## src/rtl/mem_arb_pkg.sv

```systemverilog
// Shared types and constants for the unified-memory arbiter.
package mem_arb_pkg;

    localparam int DEPTH_DEF  = 64;
    localparam int ADDR_W     = 32;
    localparam int WORD_SHIFT = 2;
    localparam int IDX_W      = ADDR_W - WORD_SHIFT;

    typedef enum logic {
        OWN_IF = 1'b0,
        OWN_D  = 1'b1
    } owner_e;

    // Accepted command, presented to the memory in the cycle after grant.
    typedef struct packed {
        logic             valid;
        owner_e           owner;
        logic             we;
        logic [IDX_W-1:0] idx;
        logic [31:0]      wdata;
        logic             err;
    } cmd_t;

    // Response, presented on the owner's port in the cycle after access.
    typedef struct packed {
        logic        valid;
        owner_e      owner;
        logic [31:0] rdata;
        logic        err;
    } rsp_t;

endpackage

```

## src/rtl/mem_arb_rr.sv

```systemverilog
// Two-way arbiter between fetch and data requests.
// MEMARB_ROUND_ROBIN_EN: alternate winners on simultaneous requests using a
// last-grant flag (data first after reset). Without it, data always wins and
// the module is purely combinational.
module mem_arb_rr (
`ifdef MEMARB_ROUND_ROBIN_EN
    input  logic clk_i,
    input  logic rst_ni,
`endif
    input  logic req_if_i,
    input  logic req_d_i,
    output logic gnt_if_o,
    output logic gnt_d_o
);

`ifdef MEMARB_ROUND_ROBIN_EN
    logic last_d_q, last_d_d;

    // Winner selection and last-grant update.
    always_comb begin
        gnt_d_o  = req_d_i & (~req_if_i | ~last_d_q);
        gnt_if_o = req_if_i & (~req_d_i | last_d_q);
        last_d_d = last_d_q;
        if (gnt_d_o) begin
            last_d_d = 1'b1;
        end else if (gnt_if_o) begin
            last_d_d = 1'b0;
        end
    end

    // Last-grant register; cleared so data wins the first contention.
    always_ff @(posedge clk_i or negedge rst_ni) begin
        if (!rst_ni) begin
            last_d_q <= 1'b0;
        end else begin
            last_d_q <= last_d_d;
        end
    end
`else
    assign gnt_d_o  = req_d_i;
    assign gnt_if_o = req_if_i & ~req_d_i;
`endif

endmodule

```

## src/rtl/mem_arbiter.sv

```systemverilog
// Fetch/data arbiter for the shared single-ported instruction/data memory.
// Pipeline: grant (N) -> memory access from CMD (N+1) -> response from RSP (N+2).
// Optional macro MEMARB_ROUND_ROBIN_EN selects round-robin arbitration.
module mem_arbiter
    import mem_arb_pkg::*;
#(
    parameter int DEPTH = DEPTH_DEF
) (
    input  logic        clk_i,
    input  logic        rst_ni,
    input  logic        if_req_i,
    input  logic [31:0] if_addr_i,
    output logic        if_gnt_o,
    output logic        if_rvalid_o,
    output logic [31:0] if_rdata_o,
    output logic        if_err_o,
    input  logic        d_req_i,
    input  logic        d_we_i,
    input  logic [31:0] d_addr_i,
    input  logic [31:0] d_wdata_i,
    output logic        d_gnt_o,
    output logic        d_rvalid_o,
    output logic [31:0] d_rdata_o,
    output logic        d_err_o,
    output logic        mem_we_o,
    output logic [31:0] mem_addr_o,
    output logic [31:0] mem_wd_o,
    input  logic [31:0] mem_rd_i
);

    localparam logic [IDX_W-1:0] DEPTH_IDX = IDX_W'(DEPTH);

    cmd_t        cmd_q, cmd_d;
    rsp_t        rsp_q, rsp_d;
    logic        arb_gnt_if, arb_gnt_d;
    logic [31:0] sel_addr;

    mem_arb_rr u_arb (
`ifdef MEMARB_ROUND_ROBIN_EN
        .clk_i    (clk_i),
        .rst_ni   (rst_ni),
`endif
        .req_if_i (if_req_i),
        .req_d_i  (d_req_i),
        .gnt_if_o (arb_gnt_if),
        .gnt_d_o  (arb_gnt_d)
    );

    // Grants are forced low while reset is asserted, whatever the requests.
    assign if_gnt_o = arb_gnt_if & rst_ni;
    assign d_gnt_o  = arb_gnt_d & rst_ni;
    assign sel_addr = d_gnt_o ? d_addr_i : if_addr_i;

    // Build the next command from the winning request, with the error check.
    always_comb begin
        cmd_d = '0;
        if (if_gnt_o || d_gnt_o) begin
            cmd_d.valid = 1'b1;
            cmd_d.owner = d_gnt_o ? OWN_D : OWN_IF;
            cmd_d.we    = d_gnt_o & d_we_i;
            cmd_d.idx   = sel_addr[ADDR_W-1:WORD_SHIFT];
            cmd_d.wdata = d_gnt_o ? d_wdata_i : 32'h0;
            cmd_d.err   = (sel_addr[WORD_SHIFT-1:0] != '0) |
                          (sel_addr[ADDR_W-1:WORD_SHIFT] >= DEPTH_IDX);
        end
    end

    // Capture the access result; stores and errors return zero data.
    always_comb begin
        rsp_d       = '0;
        rsp_d.valid = cmd_q.valid;
        rsp_d.owner = cmd_q.owner;
        rsp_d.err   = cmd_q.valid & cmd_q.err;
        if (cmd_q.valid && !cmd_q.we && !cmd_q.err) begin
            rsp_d.rdata = mem_rd_i;
        end
    end

    // CMD and RSP stage registers; reset drops anything in flight.
    always_ff @(posedge clk_i or negedge rst_ni) begin
        if (!rst_ni) begin
            cmd_q <= '0;
            rsp_q <= '0;
        end else begin
            cmd_q <= cmd_d;
            rsp_q <= rsp_d;
        end
    end

    // Memory side: idle drives all zeros.
    always_comb begin
        mem_we_o   = cmd_q.valid & cmd_q.we & ~cmd_q.err;
        mem_addr_o = cmd_q.valid ? {{WORD_SHIFT{1'b0}}, cmd_q.idx} : 32'h0;
        mem_wd_o   = cmd_q.valid ? cmd_q.wdata : 32'h0;
    end

    // Response steering: only the owner's port sees the pulse.
    always_comb begin
        if_rvalid_o = rsp_q.valid & (rsp_q.owner == OWN_IF);
        d_rvalid_o  = rsp_q.valid & (rsp_q.owner == OWN_D);
        if_rdata_o  = if_rvalid_o ? rsp_q.rdata : 32'h0;
        d_rdata_o   = d_rvalid_o ? rsp_q.rdata : 32'h0;
        if_err_o    = if_rvalid_o & rsp_q.err;
        d_err_o     = d_rvalid_o & rsp_q.err;
    end

endmodule

```

## config.mk

```make
export PLATFORM = asap7
export DESIGN_NAME = mem_arbiter
export DESIGN_NICKNAME = d
export VERILOG_FILES = /design/src/rtl/mem_arb_pkg.sv /design/src/rtl/mem_arb_rr.sv /design/src/rtl/mem_arbiter.sv
export SDC_FILE = /design/constraint.sdc
export NUM_CORES = 1
export LEC_CHECK = 0
export BUFFER_PORTS_ARGS = -buffer_cell BUFx2_ASAP7_75t_R
export CORE_MARGIN = 0.75
export CORE_UTILIZATION = 25
export CORNER = TC
export DETAILED_ROUTE_END_ITERATION = 7
export SYNTH_ARGS = -nofsm -noshare
export SYNTH_HDL_FRONTEND = slang
export SYNTH_SLANG_ARGS = --single-unit
export TNS_END_PERCENT = 5
```

## constraint.sdc

```tcl
# times in ps, capacitances in fF
create_clock -name clk_i -period 400 [get_ports clk_i]
set_input_delay 20 -clock clk_i [delete_from_list [all_inputs] [get_ports clk_i]]
set_output_delay 20 -clock clk_i [all_outputs]
set_load 0.5 [all_outputs]
```

==> results of run 1 <==
-- Yosys cell counts, types with 2 or more instances --
cell,n
BUFx3,4
OR4x1,8
INVx1,6
DFFASRHQNx1,101
AO22x1,2
OR3x1,4
BUFx2,35
AO21x1,30
OR5x1,4
NOR2x1,129
AND3x1,66
OR2x2,2
AND2x2,62
-- final cells by class --
type	instances	area share
tie	103	0.0391
clock buffer	11	0.0101
inverter	8	0.00354
sequential	101	0.332
multi-input combinational	311	0.241
clock inverter	5	0.00367
timing repair buffer	532	0.339
tap	122	0.0309
-- state kept, by name, summed over array words and instances (netlist names) --
signal,count
cmd_q,66
rsp_q,35
-- critical path: stages, from the launching register on --
cell	delay (ps)
DFFASRHQNx1	67
NAND2x1	43
BUFx3	69
NOR2x1	22
BUFx2	24
-- final timing paths --
check | startpoint | endpoint | slack [ps] | cells past startpoint
min | d_addr_i[18] | cmd_q[49] | 4 | 4
max in group asynchronous | rst_ni | rsp_q[29] | 310 | 4
max reg2reg | cmd_q[65] | rsp_q[18] | 174 | 5
min in group asynchronous | rst_ni | cmd_q[47] | 17 | 4
max | rsp_q[33] | if_rdata_o[12] | 79 | 4
min reg2reg | cmd_q[64] | rsp_q[33] | 48 | 1
-- cell families after synthesis --
| family | Yosys count |
|---|---|
| AO/OA/AOI/OAI | 34 |
| AND/OR/NAND/NOR | 277 |
| flip-flops | 101 |
| other | 2 |
| buffers and inverters | 47 |
-- stage by stage --
stage | instance area [um2] | worst slack [ps] | utilization
floorplan | 73.8 | 199 | -
global placement | 94.6 | 127 | 0.345
detailed placement | 94.6 | 128 | 0.345
CTS | 110 | 74.3 | 0.401
global route | 115 | 57.0 | 0.420
finish | 115 | 79.3 | 0.420
-- timing repair --
item / 4_1_cts / 5_1_grt
hold buffers: 188 / 72
setup buffers: 0 / 0
endpoints found under the hold margin: 119 / 47
-- per-layer routing --
| layer | global-route usage | part of all wire |
|---|---|---|
| M7 | 0 | 0 |
| M6 | 0 | 0 |
| M5 | 0.0252 | 0.056 |
| M4 | 0.0258 | 0.093 |
| M3 | 0.148 | 0.51 |
| M2 | 0.139 | 0.34 |
-- power groups by stage --
stage          clock (uW)  combinational [uW]  sequential, uW
2_1_floorplan           0                61.2             220
3_5_place_dp            0                 103             221
6_report              160                 147             215
3_3_place_gp            0                 103             221
5_1_grt               172                 155             215
4_1_cts               164                 134             215
==> impl_results.md, run 1 <==
* Logic pwr share at 0.281
* Number of max-cap violations at 0
* Most frequent cells in the layout: BUFx2 (525), NOR2x1 (129), DFFASRHQNx1 (101), TIEHIx1 (101), AND3x1 (66)
* Crit path DAT at 301 ps
* Worst setup SP type: flop
* Area of the core at 274 um2
* Sequential Power Share at 0.412
* Top-area cell type share of the netlist area at 0.552
* Longest Clk Path Bufs at 2
* Diodes inserted at 0
* Clock Power Share at 0.307
* Global route overflow at 0
* Starting density of the core at 0.253
* Via count at 6454
* Largest net degree at the start of global routing at 88
* Slew @ Worst Pin at 196 ps
* Final nets at 1199
* Flops & latches, synth at 101
* TritonCTS clock tree: built
* Post-DR vias/cell at 5.41
* M3 wire len at 984 um
* Wire length of the first global-routing pass at 2.90 mm
* Syn avg cell area at 0.151 um2
* Most common cell after layout, fill and taps aside: BUFx2
* Storage cell area at 38.3 um2
* Final setup viols at 0
* Die W at 18.2 um
* Final WL at 1.94 mm
* Post-detail-place hpwl at 1.37 mm
* Area Growth Syn to Fin at 65.9%
* Sink Count at 101
* CTS Buf Count at 9
* CP endpoint kind: primary output
* Drt drc at 0
* Final Hold Fails at 0
* Skew final at 4.18 ps
* Outcome: complete, no violations
* M2 WL at 665 um
* I/O pin cnt at 268
* H-tree depth at 3
* CTS Root Cell: BUFx4
* Vias in the first global route at 6148
* Share of layout cells above drive strength 1 at 0.576
* Sw Pwr at 177 uW
* Leakage Power at 0.0849 uW
* Synth Warn # at 1
* Setup CP Type: reg -> out
* Adder-Cell Fraction of Synth Area at 0
* Largest family of logic cells by synthesized area: simple AND/OR/NAND/NOR gates
* Min-Delay Path Class: in -> reg
* Seq/Total Area, Yosys at 0.552
* Fraction of registers with async set/reset at 1.00
* RD Place Congestion at 0.534
* Fin. max-slew vios at 0
* Die area at 330 um2
* Cell area after synthesis at 69.4 um2
* Overall routing resource usage at 0.0691
* Switching share of power at 0.339
* Hold WS at 3.51 ps
* Mapped Cells at 461
* Tmin final at 321 ps
* PD cells at 4530 nW/um2
* Dpl cells at 917
* TritonRoute pass-1 iters at 4
* Pint at 345 uW
* CTS resizes at 0
* CTS clk-pin slew, worst paths at 29 ps
* Port Buffers at 265
* Antenna-violating nets left at 0
* Filler cells at 1394
* Layout Cells excl Fill at 1193
* Later-pin clock latency in the skew report at 66 ps
* Final cycle utilization of the critical path at 0.802
* DRT iter0 DRCs at 152
* Max Clk Rate at 3120 MHz
* Peak VDD IR at 1350 uV
* Site Rows at 61
* Slew HR at 0.387
* Compound-Gate Fraction of Synth Area at 0.0462
* Post-synthesis cell type count at 21
* Data required time of the critical path at 380 ps
* Wire length per cell at 1.62 um
* Tot Pwr at 521 uW
* Routed length on M4 at 180 um
* Simple-gate share of the synthesized area at 0.353
* Crit Path Max Fanout at 29
* RSZ-0062 raised after global routing: no
* Post-synth top area cell: DFFASRHQNx1
* Top post-synthesis cells by area: DFFASRHQNx1 (55%), NOR2x1 (16%), AND3x1 (8.3%)
* Multi-input logic area at 27.7 um2
* Post-synthesis xor/xnor area fraction at 0
* Setup TNS at 0 ps
* Die height at 18.2 um
* Primary FF master, synth: DFFASRHQNx1
(Power assumes the default switching activity.)
==> run 2: changes to the inputs <==
clock period = 315 ps   (was 400 ps; I/O delays follow)
==> impl_results.md, run 2 (same netlist as run 1, synthesis figures left out) <==
* Crit Path Max Fanout at 29
* Data required time of the critical path at 299 ps
* Fin. max-slew vios at 0
* Worst setup SP type: flop
* Sink Count at 101
* Crit path DAT at 277 ps
* Largest Register: cmd_q
* TritonRoute pass-1 iters at 4
* I/O pin cnt at 268
* TritonCTS clock tree: built
* Storage cell area at 38.3 um2
* CTS Buf Count at 9
* RSZ-0062 raised after global routing: no
* Slew HR at 0.433
* Worst r2r src: cmd_q[65]
* Filler cells at 1462
* Final nets at 1230
* Leakage Power at 0.0885 uW
* Die area at 330 um2
* Wire length of the first global-routing pass at 2.94 mm
* Setup TNS at 0 ps
* Biggest regs: cmd_q: 66 flops, rsp_q: 35 flops
* CP max stage cell: DFFASRHQNx1
* Wire length per cell at 1.61 um
* Tot Pwr at 651 uW
* Max Clk Rate at 3410 MHz
* Share of layout cells above drive strength 1 at 0.587
* Global route overflow at 0
* Final cycle utilization of the critical path at 0.930
* Number of max-cap violations at 0
* Diodes inserted at 0
* Max reg flops at 66
* Multi-input logic area at 27.7 um2
* Die height at 18.2 um
* Area Growth Syn to Fin at 69.0%
* Post-detail-place hpwl at 1.39 mm
* DRT iter0 DRCs at 130
* Most common cell after layout, fill and taps aside: BUFx2
* CTS Root Cell: BUFx4
* Post-DR vias/cell at 5.43
* Drt drc at 0
* Largest net degree at the start of global routing at 66
* Antenna-violating nets left at 0
* Min-Delay Path Class: in -> async
* Site Rows at 61
* CP Cell Sequence: NAND2x1 -> BUFx6f -> NOR2x1 -> BUFx2
* Slowest stage delay, CP at 67 ps
* Tmin final at 293 ps
* Via count at 6630
* R2R Setup Slk at 81 ps
* Longest Clk Path Bufs at 2
* Final Hold Fails at 0
* Worst r2r dst: rsp_q[6]
* Area of the core at 274 um2
* Post-CTS setup buffers at 0
* RD Place Congestion at 0.538
* Overall routing resource usage at 0.0701
* FF-to-FF path depth at 5
* CP endpoint kind: primary output
* CTS clk-pin slew, worst paths at 28 ps
* Setup CP Type: reg -> out
* Final setup viols at 0
* Most frequent cells in the layout: BUFx2 (552), NOR2x1 (129), DFFASRHQNx1 (101), TIEHIx1 (101), AND3x1 (66)
* Outcome: complete, no violations
* Port Buffers at 265
* Slew @ Worst Pin at 182 ps
* Later-pin clock latency in the skew report at 69 ps
* Peak VDD IR at 1820 uV
* Vias in the first global route at 6333
* Skew final at 6.58 ps
* H-tree depth at 3
* Final WL at 1.97 mm
* Starting density of the core at 0.253
* PD cells at 5540 nW/um2
* Die W at 18.2 um
## run 2: cell count changes in the layout (fill, tap and decap cells not counted), sizes merged
| cell | previous run | this run |
|---|---|---|
| BUF | 543 | 573 |
| INV | 13 | 12 |
## run 2: how the worst max path moves through the flow
| stage | slack [ps] | startpoint | endpoint | depth (start not counted) |
|---|---|---|---|---|
| final | 22 | rsp_q[33] | if_rdata_o[31] | 4 |
| after global routing | 6 | rsp_q[33] | if_rdata_o[31] | 4 |
| after CTS | 21 | rsp_q[34] | if_err_o | 5 |
| after detailed placement | 56 | rst_ni | cmd_q[0] | 6 |
| after global placement | 57 | rst_ni | cmd_q[0] | 6 |
| after floorplan | 114 | cmd_q[65] | rsp_q[10] | 5 |
## run 2: critical path, delay by kind of cell (launching register included)
family	cells	cell delay, ps
buffers and inverters	2	68
flip-flops	1	67
AND/OR/NAND/NOR	2	64
## run 2: layout make-up
cell class / instances / area share
Timing Repair Buffer: 563 / 0.354
Clock buffer: 10 / 0.00845
Multi-Input combinational cell: 311 / 0.236
Sequential cell: 101 / 0.326
Tie cell: 103 / 0.0384
Tap cell: 122 / 0.0303
Inverter: 8 / 0.00348
Clock inverter: 4 / 0.00273
## run 2: what timing repair did
action / CTS / global route
hold buffers: 188 / 99
resized for setup: 0 / 0
endpoints found under the hold margin: 115 / 34
## run 2: through the flow
| stage | util | instances | setup WS, ps | instance area, um2 | hold slack (ps) |
|---|---|---|---|---|---|
| finish | 0.428 | 1222 | 21.9 | 117 | 3.69 |
| global route | 0.428 | 1222 | 5.62 | 117 | 0.772 |
| CTS | 0.402 | 1123 | 20.7 | 110 | -37.6 |
| detailed placement | 0.347 | 921 | 55.9 | 95.1 | 28.3 |
| global placement | 0.347 | 921 | 57.1 | 95.1 | 29.2 |
| floorplan | - | 562 | 114 | 73.8 | -5.41 |
## run 2: per-layer routing
layer	track usage	share of wire	vias to the layer above	routed length [um]
M3	0.151	0.50	415	981
M6	0	0	0	0
M2	0.136	0.34	3425	678
M4	0.0281	0.091	151	179
M5	0.0277	0.067	0	132
M7	0	0	-	0
M1	-	-	2639	-
## run 2: where the power goes
group / switching, uW / internal [uW] / leakage [uW]
clock network: 125 / 60.7 / 0.00150
logic: 84.8 / 108 / 0.0716
registers: 11.0 / 262 / 0.0154
total: 221 / 430 / 0.0885
